==> config.mk <==
export PLATFORM = ihp-sg13g2
export DESIGN_NAME = load_writeback
export DESIGN_NICKNAME = d
export VERILOG_FILES = /design/src/rtl/load_writeback.sv
export SDC_FILE = /design/constraint.sdc
export NUM_CORES = 1
export LEC_CHECK = 0
export BUFFER_PORTS_ARGS = -buffer_cell sg13g2_buf_2
export CORE_UTILIZATION = 30
export CTS_CLUSTER_DIAMETER = 50
export DETAILED_ROUTE_END_ITERATION = 10
export GPL_TIMING_DRIVEN = 0
export PLACE_DENSITY = 0.56
export RECOVER_POWER = 25
export SLEW_MARGIN = 10
export SYNTH_ARGS = -nofsm -noshare
export SYNTH_HDL_FRONTEND = slang
export SYNTH_SLANG_ARGS = --single-unit
==> constraint.sdc <==
create_clock -name clk -period 1.1 [get_ports clk]
set_input_delay 0.165 -clock clk [delete_from_list [all_inputs] [get_ports clk]]
set_output_delay 0.165 -clock clk [all_outputs]
set_load 0.01 [all_outputs]
==> src/rtl/load_writeback.sv <==
// load_writeback: final pipeline stage of the 16-bit CPU, feeding the 8x16
// register file write port.
//
// Accepts one retiring operation per in_valid/in_ready handshake:
//   - ALU writes (kind 00) reach the register file one cycle after acceptance.
//   - Word/byte loads (kind 01/10) issue a single memory read and write back
//     the word or the selected byte (replicated on both lanes) after mem_ack.
//   - Kind 11 retires without any writeback.
// The outstanding destination is exported so decode can stall on load-use.
//
// Ports:
//   clk, rst_n                 clock, asynchronous active-low reset
//   in_valid / in_ready        upstream handshake (in_ready high only in IDLE)
//   in_kind, in_dest, in_data  operation kind, destination, ALU result/address
//   in_hb, in_lb               byte lane enables for the destination
//   mem_req, mem_addr          read request (held until ack), word address
//   mem_ack, mem_rdata         read acknowledge and data
//   wb_we, wb_dest, wb_data    register file write port
//   wb_hb, wb_lb               register file byte lane enables
//   pend_valid, pend_dest      destination of the not-yet-committed write
//   err_misalign               one-cycle pulse for a dropped odd word load
module load_writeback (
    input  logic        clk,
    input  logic        rst_n,
    input  logic        in_valid,
    output logic        in_ready,
    input  logic [1:0]  in_kind,
    input  logic [2:0]  in_dest,
    input  logic [15:0] in_data,
    input  logic        in_hb,
    input  logic        in_lb,
    output logic        mem_req,
    output logic [14:0] mem_addr,
    input  logic        mem_ack,
    input  logic [15:0] mem_rdata,
    output logic        wb_we,
    output logic [2:0]  wb_dest,
    output logic [15:0] wb_data,
    output logic        wb_hb,
    output logic        wb_lb,
    output logic        pend_valid,
    output logic [2:0]  pend_dest,
    output logic        err_misalign
);

    localparam logic [0:0] IDLE = 1'b0;
    localparam logic [0:0] MEM  = 1'b1;

    localparam logic [1:0] KIND_ALU = 2'b00;
    localparam logic [1:0] KIND_LDW = 2'b01;
    localparam logic [1:0] KIND_LDB = 2'b10;

    logic [0:0]  state, state_next;

    // Context of the load in flight, captured at acceptance.
    logic [2:0]  ld_dest, ld_dest_next;
    logic        ld_byte, ld_byte_next;
    logic        ld_sel, ld_sel_next;
    logic        ld_hb, ld_hb_next;
    logic        ld_lb, ld_lb_next;

    logic        req_next;
    logic [14:0] addr_next;
    logic        we_next;
    logic [2:0]  dest_next;
    logic [15:0] data_next;
    logic        hb_next;
    logic        lb_next;
    logic        err_next;
    logic        pend_valid_next;
    logic [2:0]  pend_dest_next;

    logic        accept;
    logic [7:0]  sel_byte;

    assign in_ready = (state == IDLE);
    assign accept   = in_valid && in_ready;

    // Little-endian byte select: odd byte address picks the high byte.
    assign sel_byte = ld_sel ? mem_rdata[15:8] : mem_rdata[7:0];

    // Next-state decode. wb_we and err_misalign default low so they are
    // single-cycle pulses; the remaining write-port fields simply hold.
    always_comb begin
        state_next   = state;
        ld_dest_next = ld_dest;
        ld_byte_next = ld_byte;
        ld_sel_next  = ld_sel;
        ld_hb_next   = ld_hb;
        ld_lb_next   = ld_lb;
        req_next     = mem_req;
        addr_next    = mem_addr;
        we_next      = 1'b0;
        dest_next    = wb_dest;
        data_next    = wb_data;
        hb_next      = wb_hb;
        lb_next      = wb_lb;
        err_next     = 1'b0;

        if (state == IDLE) begin
            if (accept) begin
                case (in_kind)
                    KIND_ALU: begin
                        we_next   = in_hb | in_lb;
                        dest_next = in_dest;
                        data_next = in_data;
                        hb_next   = in_hb;
                        lb_next   = in_lb;
                    end
                    KIND_LDW: begin
                        if (in_data[0]) begin
                            err_next = 1'b1;
                        end else begin
                            req_next     = 1'b1;
                            addr_next    = in_data[15:1];
                            state_next   = MEM;
                            ld_dest_next = in_dest;
                            ld_byte_next = 1'b0;
                        end
                    end
                    KIND_LDB: begin
                        req_next     = 1'b1;
                        addr_next    = in_data[15:1];
                        state_next   = MEM;
                        ld_dest_next = in_dest;
                        ld_byte_next = 1'b1;
                        ld_sel_next  = in_data[0];
                        ld_hb_next   = in_hb;
                        ld_lb_next   = in_lb;
                    end
                    default: begin
                    end
                endcase
            end
        end else begin
            // mem_ack is only meaningful here; request drops on the ack edge.
            if (mem_ack) begin
                req_next   = 1'b0;
                state_next = IDLE;
                dest_next  = ld_dest;
                if (ld_byte) begin
                    we_next   = ld_hb | ld_lb;
                    data_next = {sel_byte, sel_byte};
                    hb_next   = ld_hb;
                    lb_next   = ld_lb;
                end else begin
                    we_next   = 1'b1;
                    data_next = mem_rdata;
                    hb_next   = 1'b1;
                    lb_next   = 1'b1;
                end
            end
        end

        // Pending write: either a load still waiting in MEM or a write
        // being presented to the register file this cycle.
        pend_valid_next = (state_next == MEM) | we_next;
        if (state_next == MEM) begin
            pend_dest_next = ld_dest_next;
        end else if (we_next) begin
            pend_dest_next = dest_next;
        end else begin
            pend_dest_next = 3'd0;
        end
    end

    // All outputs except in_ready are registered; reset discards any load.
    always_ff @(posedge clk or negedge rst_n) begin
        if (!rst_n) begin
            state        <= IDLE;
            ld_dest      <= 3'd0;
            ld_byte      <= 1'b0;
            ld_sel       <= 1'b0;
            ld_hb        <= 1'b0;
            ld_lb        <= 1'b0;
            mem_req      <= 1'b0;
            mem_addr     <= 15'd0;
            wb_we        <= 1'b0;
            wb_dest      <= 3'd0;
            wb_data      <= 16'd0;
            wb_hb        <= 1'b0;
            wb_lb        <= 1'b0;
            err_misalign <= 1'b0;
            pend_valid   <= 1'b0;
            pend_dest    <= 3'd0;
        end else begin
            state        <= state_next;
            ld_dest      <= ld_dest_next;
            ld_byte      <= ld_byte_next;
            ld_sel       <= ld_sel_next;
            ld_hb        <= ld_hb_next;
            ld_lb        <= ld_lb_next;
            mem_req      <= req_next;
            mem_addr     <= addr_next;
            wb_we        <= we_next;
            wb_dest      <= dest_next;
            wb_data      <= data_next;
            wb_hb        <= hb_next;
            wb_lb        <= lb_next;
            err_misalign <= err_next;
            pend_valid   <= pend_valid_next;
            pend_dest    <= pend_dest_next;
        end
    end

endmodule
==> ihp-sg13g2_excerpts/config.mk <==
# Some lines of ihp-sg13g2/config.mk
# The design's config.mk overrides what is set with ?=.
export DONT_USE_CELLS += \
sg13g2_lgcp_1 \
sg13g2_sighold \
sg13g2_slgcp_1 \
sg13g2_dfrbp_2
export IO_PLACER_V ?= Metal2
export IO_PLACER_H ?= Metal3
export MIN_ROUTING_LAYER    ?= Metal2
export MAX_ROUTING_LAYER    ?= Metal5
==> ihp-sg13g2_excerpts/tech.lef <==
# Some lines of ihp-sg13g2/lef/sg13g2_tech.lef
LAYER Metal2
  TYPE ROUTING ;
  DIRECTION VERTICAL ;
  PITCH 0.48 ;
  WIDTH 0.20 ;
END Metal2
LAYER Metal3
  TYPE ROUTING ;
  DIRECTION HORIZONTAL ;
  PITCH 0.42 ;
  WIDTH 0.20 ;
END Metal3
LAYER Metal4
  TYPE ROUTING ;
  DIRECTION VERTICAL ;
  PITCH 0.48 ;
  WIDTH 0.20 ;
END Metal4
LAYER Metal5
  TYPE ROUTING ;
  DIRECTION HORIZONTAL ;
  PITCH 0.42 ;
  WIDTH 0.20 ;
END Metal5
# Some lines of ihp-sg13g2/lef/sg13g2_stdcell.lef
SITE CoreSite
  CLASS CORE ;
  SIZE 0.48 BY 3.78 ;
END CoreSite
==> ihp-sg13g2_excerpts/setRC.tcl <==
# Some lines of ihp-sg13g2/setRC.tcl
# kohm/um and pF/um, for estimates until the routed wires are extracted.
set_layer_rc -layer Metal2 -resistance 2.53519E-03 -capacitance 1.69121E-04
set_layer_rc -layer Metal3 -resistance 1.54329E-03 -capacitance 1.82832E-04
set_layer_rc -layer Metal4 -resistance 6.31424E-04 -capacitance 1.66454E-04
set_layer_rc -layer Metal5 -resistance 6.84051E-04 -capacitance 8.57431E-05
set_wire_rc -signal -resistance 2.07259E-03 -capacitance 1.73072E-04
set_wire_rc -clock -resistance 2.48603E-03 -capacitance 1.44812E-04
==> ihp-sg13g2_excerpts/cells.lib <==
/* An excerpt, not the whole library; the values are those that the flow read. It holds, for a
   selection of cell families, the type with the most instances after synthesis. Some cells of the
   worst setup path after synthesis are included. Some of that path's arcs have their delay table,
   in full. Of an arc's conditions, only those that set its delay on the path are kept. Everything
   else is left out. */
/* ihp-sg13g2/lib/sg13g2_stdcell_typ_1p20V_25C.lib */
library (sg13g2_stdcell_typ_1p20V_25C) {
  delay_model : table_lookup;
  capacitive_load_unit (1,pf);
  leakage_power_unit : "1pW";
  time_unit : "1ns";
  voltage_unit : "1V";
  input_threshold_pct_fall : 50;
  input_threshold_pct_rise : 50;
  nom_temperature : 25;
  nom_voltage : 1.2;
  output_threshold_pct_fall : 50;
  output_threshold_pct_rise : 50;
  slew_lower_threshold_pct_fall : 20;
  slew_lower_threshold_pct_rise : 20;
  slew_upper_threshold_pct_fall : 80;
  slew_upper_threshold_pct_rise : 80;
  operating_conditions (sg13g2_stdcell_typ_1p20V_25C) {
    process : 1;
    temperature : 25;
    voltage : 1.2;
  }
  lu_table_template (TIMING_DELAY_7x7ds1) {
    variable_1 : input_net_transition;
    variable_2 : total_output_net_capacitance;
  }
  cell (sg13g2_buf_8) {
    area : 23.5872;
    pin (X) {
      direction : "output";
      function : "A";
      max_capacitance : 2.4;
      timing () {
        related_pin : "A";
        timing_sense : positive_unate;
        timing_type : combinational;
        cell_fall (TIMING_DELAY_7x7ds1) {
          index_1 ("0.0186, 0.0966, 0.174, 0.3294, 0.6408, 1.263, 2.5074");
          index_2 ("0.001, 0.1872, 0.312, 0.5184, 0.864, 1.44, 2.4");
          values ( \
            "0.0630408, 0.128584, 0.164302, 0.222447, 0.319423, 0.480942, 0.749679", \
            "0.100198, 0.166951, 0.202729, 0.260967, 0.357986, 0.519298, 0.787991", \
            "0.124937, 0.193854, 0.229647, 0.287936, 0.384826, 0.546217, 0.814808", \
            "0.160674, 0.234479, 0.270332, 0.328381, 0.425315, 0.58644, 0.855168", \
            "0.209615, 0.292884, 0.329405, 0.386781, 0.483137, 0.643491, 0.912004", \
            "0.270826, 0.368124, 0.405768, 0.465241, 0.5607, 0.720198, 0.98756", \
            "0.347584, 0.465706, 0.509064, 0.569767, 0.666411, 0.82741, 1.09411" \
          );
        }
      }
    }
    pin (A) {
      direction : "input";
      capacitance : 0.00856578;
      rise_capacitance : 0.00870885;
      fall_capacitance : 0.00842272;
    }
  }
  cell (sg13g2_dfrbpq_1) {
    area : 48.9888;
    cell_leakage_power : 510.516;
    pin (Q) {
      direction : "output";
      function : "IQ";
      max_capacitance : 0.3;
    }
    pin (CLK) {
      direction : "input";
      capacitance : 0.00276968;
      rise_capacitance : 0.00296935;
      fall_capacitance : 0.00253673;
    }
    pin (D) {
      direction : "input";
      capacitance : 0.00141962;
      rise_capacitance : 0.00140953;
      fall_capacitance : 0.00142972;
    }
    pin (RESET_B) {
      direction : "input";
      capacitance : 0.00508666;
      rise_capacitance : 0.00509659;
      fall_capacitance : 0.00507838;
    }
    ff (IQ,IQN) {
      clear : "RESET_B'";
      clocked_on : "CLK";
      next_state : "D";
    }
  }
  cell (sg13g2_mux2_1) {
    area : 18.144;
    cell_leakage_power : 246.339;
    pin (X) {
      direction : "output";
      function : "(!S*A0)+(S*A1)";
      max_capacitance : 0.3;
      timing () {
        related_pin : "S";
        timing_sense : negative_unate;
        timing_type : combinational;
        when : "(A0 * !A1)";
        cell_rise (TIMING_DELAY_7x7ds1) {
          index_1 ("0.0186, 0.0966, 0.174, 0.3294, 0.6408, 1.263, 2.5074");
          index_2 ("0.001, 0.0234, 0.039, 0.0648, 0.108, 0.18, 0.3");
          values ( \
            "0.115562, 0.184804, 0.228487, 0.300162, 0.420002, 0.619189, 0.950864", \
            "0.148863, 0.218209, 0.261906, 0.333675, 0.453421, 0.652689, 0.984593", \
            "0.169573, 0.238893, 0.282511, 0.354227, 0.473924, 0.673092, 1.00505", \
            "0.198968, 0.268352, 0.312032, 0.383808, 0.503451, 0.702602, 1.03451", \
            "0.239616, 0.309238, 0.352924, 0.424786, 0.544443, 0.743686, 1.07545", \
            "0.291374, 0.361519, 0.405289, 0.477068, 0.596893, 0.796155, 1.12786", \
            "0.354329, 0.426147, 0.46997, 0.541779, 0.661602, 0.861093, 1.19323" \
          );
        }
      }
    }
    pin (A0) {
      direction : "input";
      capacitance : 0.00278055;
      rise_capacitance : 0.00282301;
      fall_capacitance : 0.00273808;
    }
    pin (A1) {
      direction : "input";
      capacitance : 0.00288461;
      rise_capacitance : 0.0029269;
      fall_capacitance : 0.00284232;
    }
    pin (S) {
      direction : "input";
      capacitance : 0.00505031;
      rise_capacitance : 0.00509659;
      fall_capacitance : 0.00500403;
    }
  }
  cell (sg13g2_nand2_1) {
    area : 7.2576;
    cell_leakage_power : 81.2456;
    pin (Y) {
      direction : "output";
      function : "!(A*B)";
      max_capacitance : 0.3;
    }
    pin (A) {
      direction : "input";
      capacitance : 0.00288593;
      rise_capacitance : 0.00292764;
      fall_capacitance : 0.00284422;
    }
    pin (B) {
      direction : "input";
      capacitance : 0.00297812;
      rise_capacitance : 0.00309603;
      fall_capacitance : 0.0028602;
    }
  }
  cell (sg13g2_nand2b_2) {
    area : 14.5152;
    pin (Y) {
      direction : "output";
      function : "!(!A_N*B)";
      max_capacitance : 0.6;
      timing () {
        related_pin : "A_N";
        timing_sense : positive_unate;
        timing_type : combinational;
        cell_fall (TIMING_DELAY_7x7ds1) {
          index_1 ("0.0186, 0.0966, 0.174, 0.3294, 0.6408, 1.263, 2.5074");
          index_2 ("0.001, 0.0468, 0.078, 0.1296, 0.216, 0.36, 0.6");
          values ( \
            "0.0842136, 0.188233, 0.254974, 0.364938, 0.548765, 0.855287, 1.36588", \
            "0.122387, 0.226631, 0.293458, 0.40356, 0.587554, 0.894106, 1.40512", \
            "0.148539, 0.254066, 0.320917, 0.431082, 0.615266, 0.92166, 1.43262", \
            "0.18721, 0.295218, 0.362141, 0.472347, 0.656424, 0.963047, 1.47398", \
            "0.240283, 0.354225, 0.421262, 0.53126, 0.715459, 1.02227, 1.53309", \
            "0.305728, 0.43165, 0.497936, 0.608675, 0.79228, 1.09934, 1.60973", \
            "0.386684, 0.53154, 0.601177, 0.71073, 0.894434, 1.20021, 1.71059" \
          );
        }
      }
    }
    pin (A_N) {
      direction : "input";
      capacitance : 0.00219968;
      rise_capacitance : 0.00223209;
      fall_capacitance : 0.00216728;
    }
    pin (B) {
      direction : "input";
      capacitance : 0.00561566;
      rise_capacitance : 0.00570838;
      fall_capacitance : 0.00552294;
    }
  }
  cell (sg13g2_o21ai_1) {
    area : 9.072;
    cell_leakage_power : 126.64;
    pin (Y) {
      direction : "output";
      function : "!((A1+A2)*B1)";
      max_capacitance : 0.3;
    }
    pin (A1) {
      direction : "input";
      capacitance : 0.00337155;
      rise_capacitance : 0.00346418;
      fall_capacitance : 0.00327892;
    }
    pin (A2) {
      direction : "input";
      capacitance : 0.0033406;
      rise_capacitance : 0.00352754;
      fall_capacitance : 0.00315366;
    }
    pin (B1) {
      direction : "input";
      capacitance : 0.00320963;
      rise_capacitance : 0.00329962;
      fall_capacitance : 0.00311964;
    }
  }
}
; Use of the excerpt's cells after synthesis
[synth_cell_usage]
columns = lib_cell, n, total_area_um2
row1 = dfrbpq_1, 51, 2498.4
row2 = o21ai_1, 38, 344.7
row3 = nand2_1, 31, 225.0
row4 = mux2_1, 20, 362.9
row5 = buf_8, 1, 23.6
row6 = nand2b_2, 1, 14.5
row7 = other types (17), 109, 1039.5
row8 = total, 251, 4508.6

; Cell delays on the worst setup path before layout
; OpenSTA, ideal clock, no wires.
[synth_launch]
kind = input-to-reg
input_arrival_ns = 0.1650
[synth_arcs]
columns = lib_cell, arc, edge_in_out, input_transition_ns, fanout, load_pF, arc_delay_ns
row1 = nand2b_2, A_N -> Y, fall -> fall, 0.0000, 6, 0.0181, 0.1140
row2 = o21ai_1, A2 -> Y, fall -> rise, 0.0678, 2, 0.0085, 0.1315
row3 = nand2_2, B -> Y, rise -> fall, 0.1247, 7, 0.0384, 0.1597
row4 = buf_8, A -> X, fall -> fall, 0.1301, 10, 0.0482, 0.1280
row5 = mux2_1, S -> X, fall -> rise, 0.0372, 1, 0.0014, 0.1248
[synth_capture]
arrival_ns = 0.8230
t_required_ns = 0.9818
setup_slack_ns = 0.1588

==> summary.md <==
| Metric | Value |
|---|---|
| Status | `finished, final reports clean` |
| Routed WL | `11,390 um` |
| Hold_buf cts | `0` |
| Total gr overflow | `0` |
| CP startpoint | `state$_DFF_PN0_` |
| Initial Utilization | `0.3057` |
| Clock tree buffer depth | `2` |
| Clock Skew | `0.01097 ns` |
| Cell Rows | `32` |
| Setup WS post-layout | `0.04592 ns` |
| Slew @ Worst Pin | `0.2496 ns` |
| Synth Instances | `251` |
| # fillers | `969` |
| CP Max Fanout | `8` |
| Area growth, synth to finish | `28.17%` |
| Final Instance Count excl. Fillers | `379` |
| Initial drt markers | `98` |
| TritonCTS buffer count | `9` |
| Multi-input gate area | `1804 um^2` |
| Minimum hold slack | `0.1261 ns` |
| Final hold vios | `0` |
| Die area | `24,840 um^2` |
| Minimum clock period | `1.054 ns` |
| Router iterations before antenna repair | `4` |
| FF-to-FF path depth | `8` |
| Nature of the critical path endpoint | `flip-flop` |
| Via count | `2,166` |
| Leakage | `585.4 nW` |
| DP Wirelength | `9219 um` |
| Metal2 usage | `0.1473` |
| Dpl cell area | `5440 um^2` |
| Endpoints failing setup | `0` |
| Tapcells | `0` |
| Synthesis-stage register bit count | `51` |
| Die width | `157.6 um` |
| Fin util | `0.3919` |
| Gr busiest metal | `Metal2` |
| Final Cell Area | `5779 um^2` |
| # Max-Cap Violations | `0` |
| Metal4 Track Usage GR | `0` |
| Worst hold path type | `in -> reg` |
| IO buf count | `85` |
| GR Util All Layers | `0.06210` |
| Routed length per placed instance | `30.06 um` |
| Clock slew at reported path FFs | `0.05 ns` |
| Final net count | `419` |
| Final worst-path cycle share | `0.9583` |
| Avg Cell Area, Syn | `17.96 um^2` |
| Routing usage on Metal3 | `0.1054` |
| Synth unique cells | `23` |
| Antenna violations before repair | `0` |
| Total power | `5.203 mW` |
| Power per Cell Area | `900.4 nW/um^2` |
| CTS tree | `done` |
| Critical Path RT | `1.20 ns` |
| Post-DR vias/cell | `5.715` |
| Worst setup SP type | `flip-flop` |
| Peak Freq | `948.7 MHz` |
| Setup WS pre-CTS | `-0.4691 ns` |
| Crit Reg-Reg Endpoint | `wb_data[4]$_DFFE_PN0P_` |
| Chip Height | `157.6 um` |
| Max-fanout violation count | `0` |
| Seq/Total Area, Yosys | `0.5541` |
| FF+latch area | `2502 um^2` |
| Worst EP arrival | `1.15 ns` |
| DRC errors left | `0` |
| Synthesized Nets | `294` |
| Final total negative setup slack | `0 ns` |
| Max Slew Vio Count | `0` |
| Inserted Diodes | `0` |
| Largest net degree at the start of global routing | `9` |
| First-pass GRT wire length | `16,750 um` |
| Clock root cell | `buf_4` |
| Antenna Nets Post-Route | `0` |
| YS warnings | `1` |
| R2r setup slk | `0.05 ns` |
| Critical Path Sink | `wb_data[4]$_DFFE_PN0P_` |
| Final GP Congestion | `0.5078` |
| Slew HR | `0.9005` |
| Peak VDD IR | `0.01487 V` |
| Clock latency on the worst-skew pair | `0.24 ns` |
| Mapped Area | `4509 um^2` |
| Inst Count DP | `358` |
| Share of layout cells above drive strength 1 | `0.3615` |
| Reg2Reg Launch Point | `state$_DFF_PN0_` |
| Unrepaired setup endpoints after global routing | `yes` |
| Core ar. | `14,750 um^2` |
| Htree depth | `3` |
| Vias in the first global route | `2,415` |
| # IOs | `87` |
| CTS sink count | `51` |
| CP Class | `reg -> reg` |
==> Yosys cell counts (all sizes together) <==
cell,n,area [um^2]
nand3b,1,12.70
buf,15,154.2
nand2,32,235.9
a21oi,14,127.0
nand2b,7,68.95
nand3,18,163.3
mux2,27,502.6
dfrbpq,51,2498
a221oi,2,29.03
and2,6,54.43
inv,15,81.65
a22oi,4,43.39
and4,1,16.33
nand4,3,32.66
nor2,6,43.55
o21ai,38,344.7
nor2b,11,99.79
==> cell usage in the layout (no fill, tap or decap), types with 2 or more instances in the layout <==
cell type / Yosys / routed
nor2_1: 6 / 4
buf_8: 1 / 4
and2_2: 0 / 2
nand2b_1: 6 / 5
buf_2: 4 / 96
nor2_2: 0 / 2
nand2_2: 1 / 2
buf_4: 3 / 17
a221oi_1: 2 / 2
nand2_1: 31 / 30
a22oi_1: 4 / 4
a21oi_1: 14 / 13
nand2b_2: 1 / 2
and2_1: 6 / 4
dfrbpq_2: 0 / 2
nand4_1: 3 / 3
inv_1: 15 / 20
o21ai_1: 38 / 38
nand3_1: 18 / 18
mux2_2: 7 / 7
nor2b_1: 11 / 10
dfrbpq_1: 51 / 49
buf_1: 7 / 21
mux2_1: 20 / 20
==> per-layer routing <==
metal	part of all wire	wire (um)	vias up
Metal4	0.015	166	0
Metal5	0	0	-
Metal2	0.51	5833	985
Metal1	-	-	1150
Metal3	0.47	5392	31
==> logic make-up (layout without fill, tap and decap cells) <==
logic type      Yosys count  count (layout)  synth area share
buf+inv                  30             158           0.05232
compound gates           58              58            0.1207
flops                    51              51            0.5541
simple gates             85              85            0.1614
mux                      27              27            0.1115
==> power breakdown <==
part           switching (mW)  total (mW)  internal (mW)
registers               0.151        3.26           3.10
clock network           0.435       0.752          0.316
logic                   0.588        1.20          0.608
total                    1.18        5.20           4.03
==> worst min-delay path by stage <==
stage | from | end | slack [ns] | cells past startpoint
finish | in_data[14] | mem_addr[13]$_DFFE_PN0P_ | 0.13 | 2
global route | in_data[11] | mem_addr[10]$_DFFE_PN0P_ | 0.1 | 2
CTS | in_data[11] | mem_addr[10]$_DFFE_PN0P_ | 0.11 | 2
detailed placement | wb_data[2]$_DFFE_PN0P_ | wb_data[2]$_DFFE_PN0P_ | 0.28 | 2
global placement | wb_data[3]$_DFFE_PN0P_ | wb_data[3]$_DFFE_PN0P_ | 0.27 | 2
floorplan | rst_n | err_misalign$_DFF_PN0_ | 0.26 | 0
==> state kept, by name (all words and copies together), names as in the netlist <==
signal / flops
wb_we: 1
pend_dest: 3
pend_valid: 1
ld_lb: 1
ld_hb: 1
err_misalign: 1
ld_sel: 1
ld_byte: 1
wb_hb: 1
state: 1
mem_req: 1
ld_dest: 3
wb_data: 16
wb_lb: 1
mem_addr: 15
wb_dest: 3
==> layout make-up <==
cell class	count	area share
Buffer	14	0.02543
Clock buffer	9	0.02261
Clock inverter	5	0.004710
Inverter	15	0.01413
Multi-Input combinational cell	170	0.3121
Sequential cell	51	0.4330
Timing Repair Buffer	115	0.1881
==> repair_timing <==
action | 4_1_cts | 5_1_grt
setup endpoints to repair | 38 | 37
pin swaps | 4 | 3
hold endpoints to repair | 0 | 0
gates resized for setup | 21 | 15
setup buffers | 6 | 2
gates cloned | 0 | 0
==> worst max-delay path, stage by stage, from the launching register on <==
cell	delay (ns)
dfrbpq_2	0.21
and2_2	0.10
a21oi_2	0.08
buf_4	0.12
buf_4	0.12
buf_2	0.11
buf_8	0.09
nand2_1	0.05
o21ai_1	0.05
No activity file was read; power rests on OpenSTA's default activity.
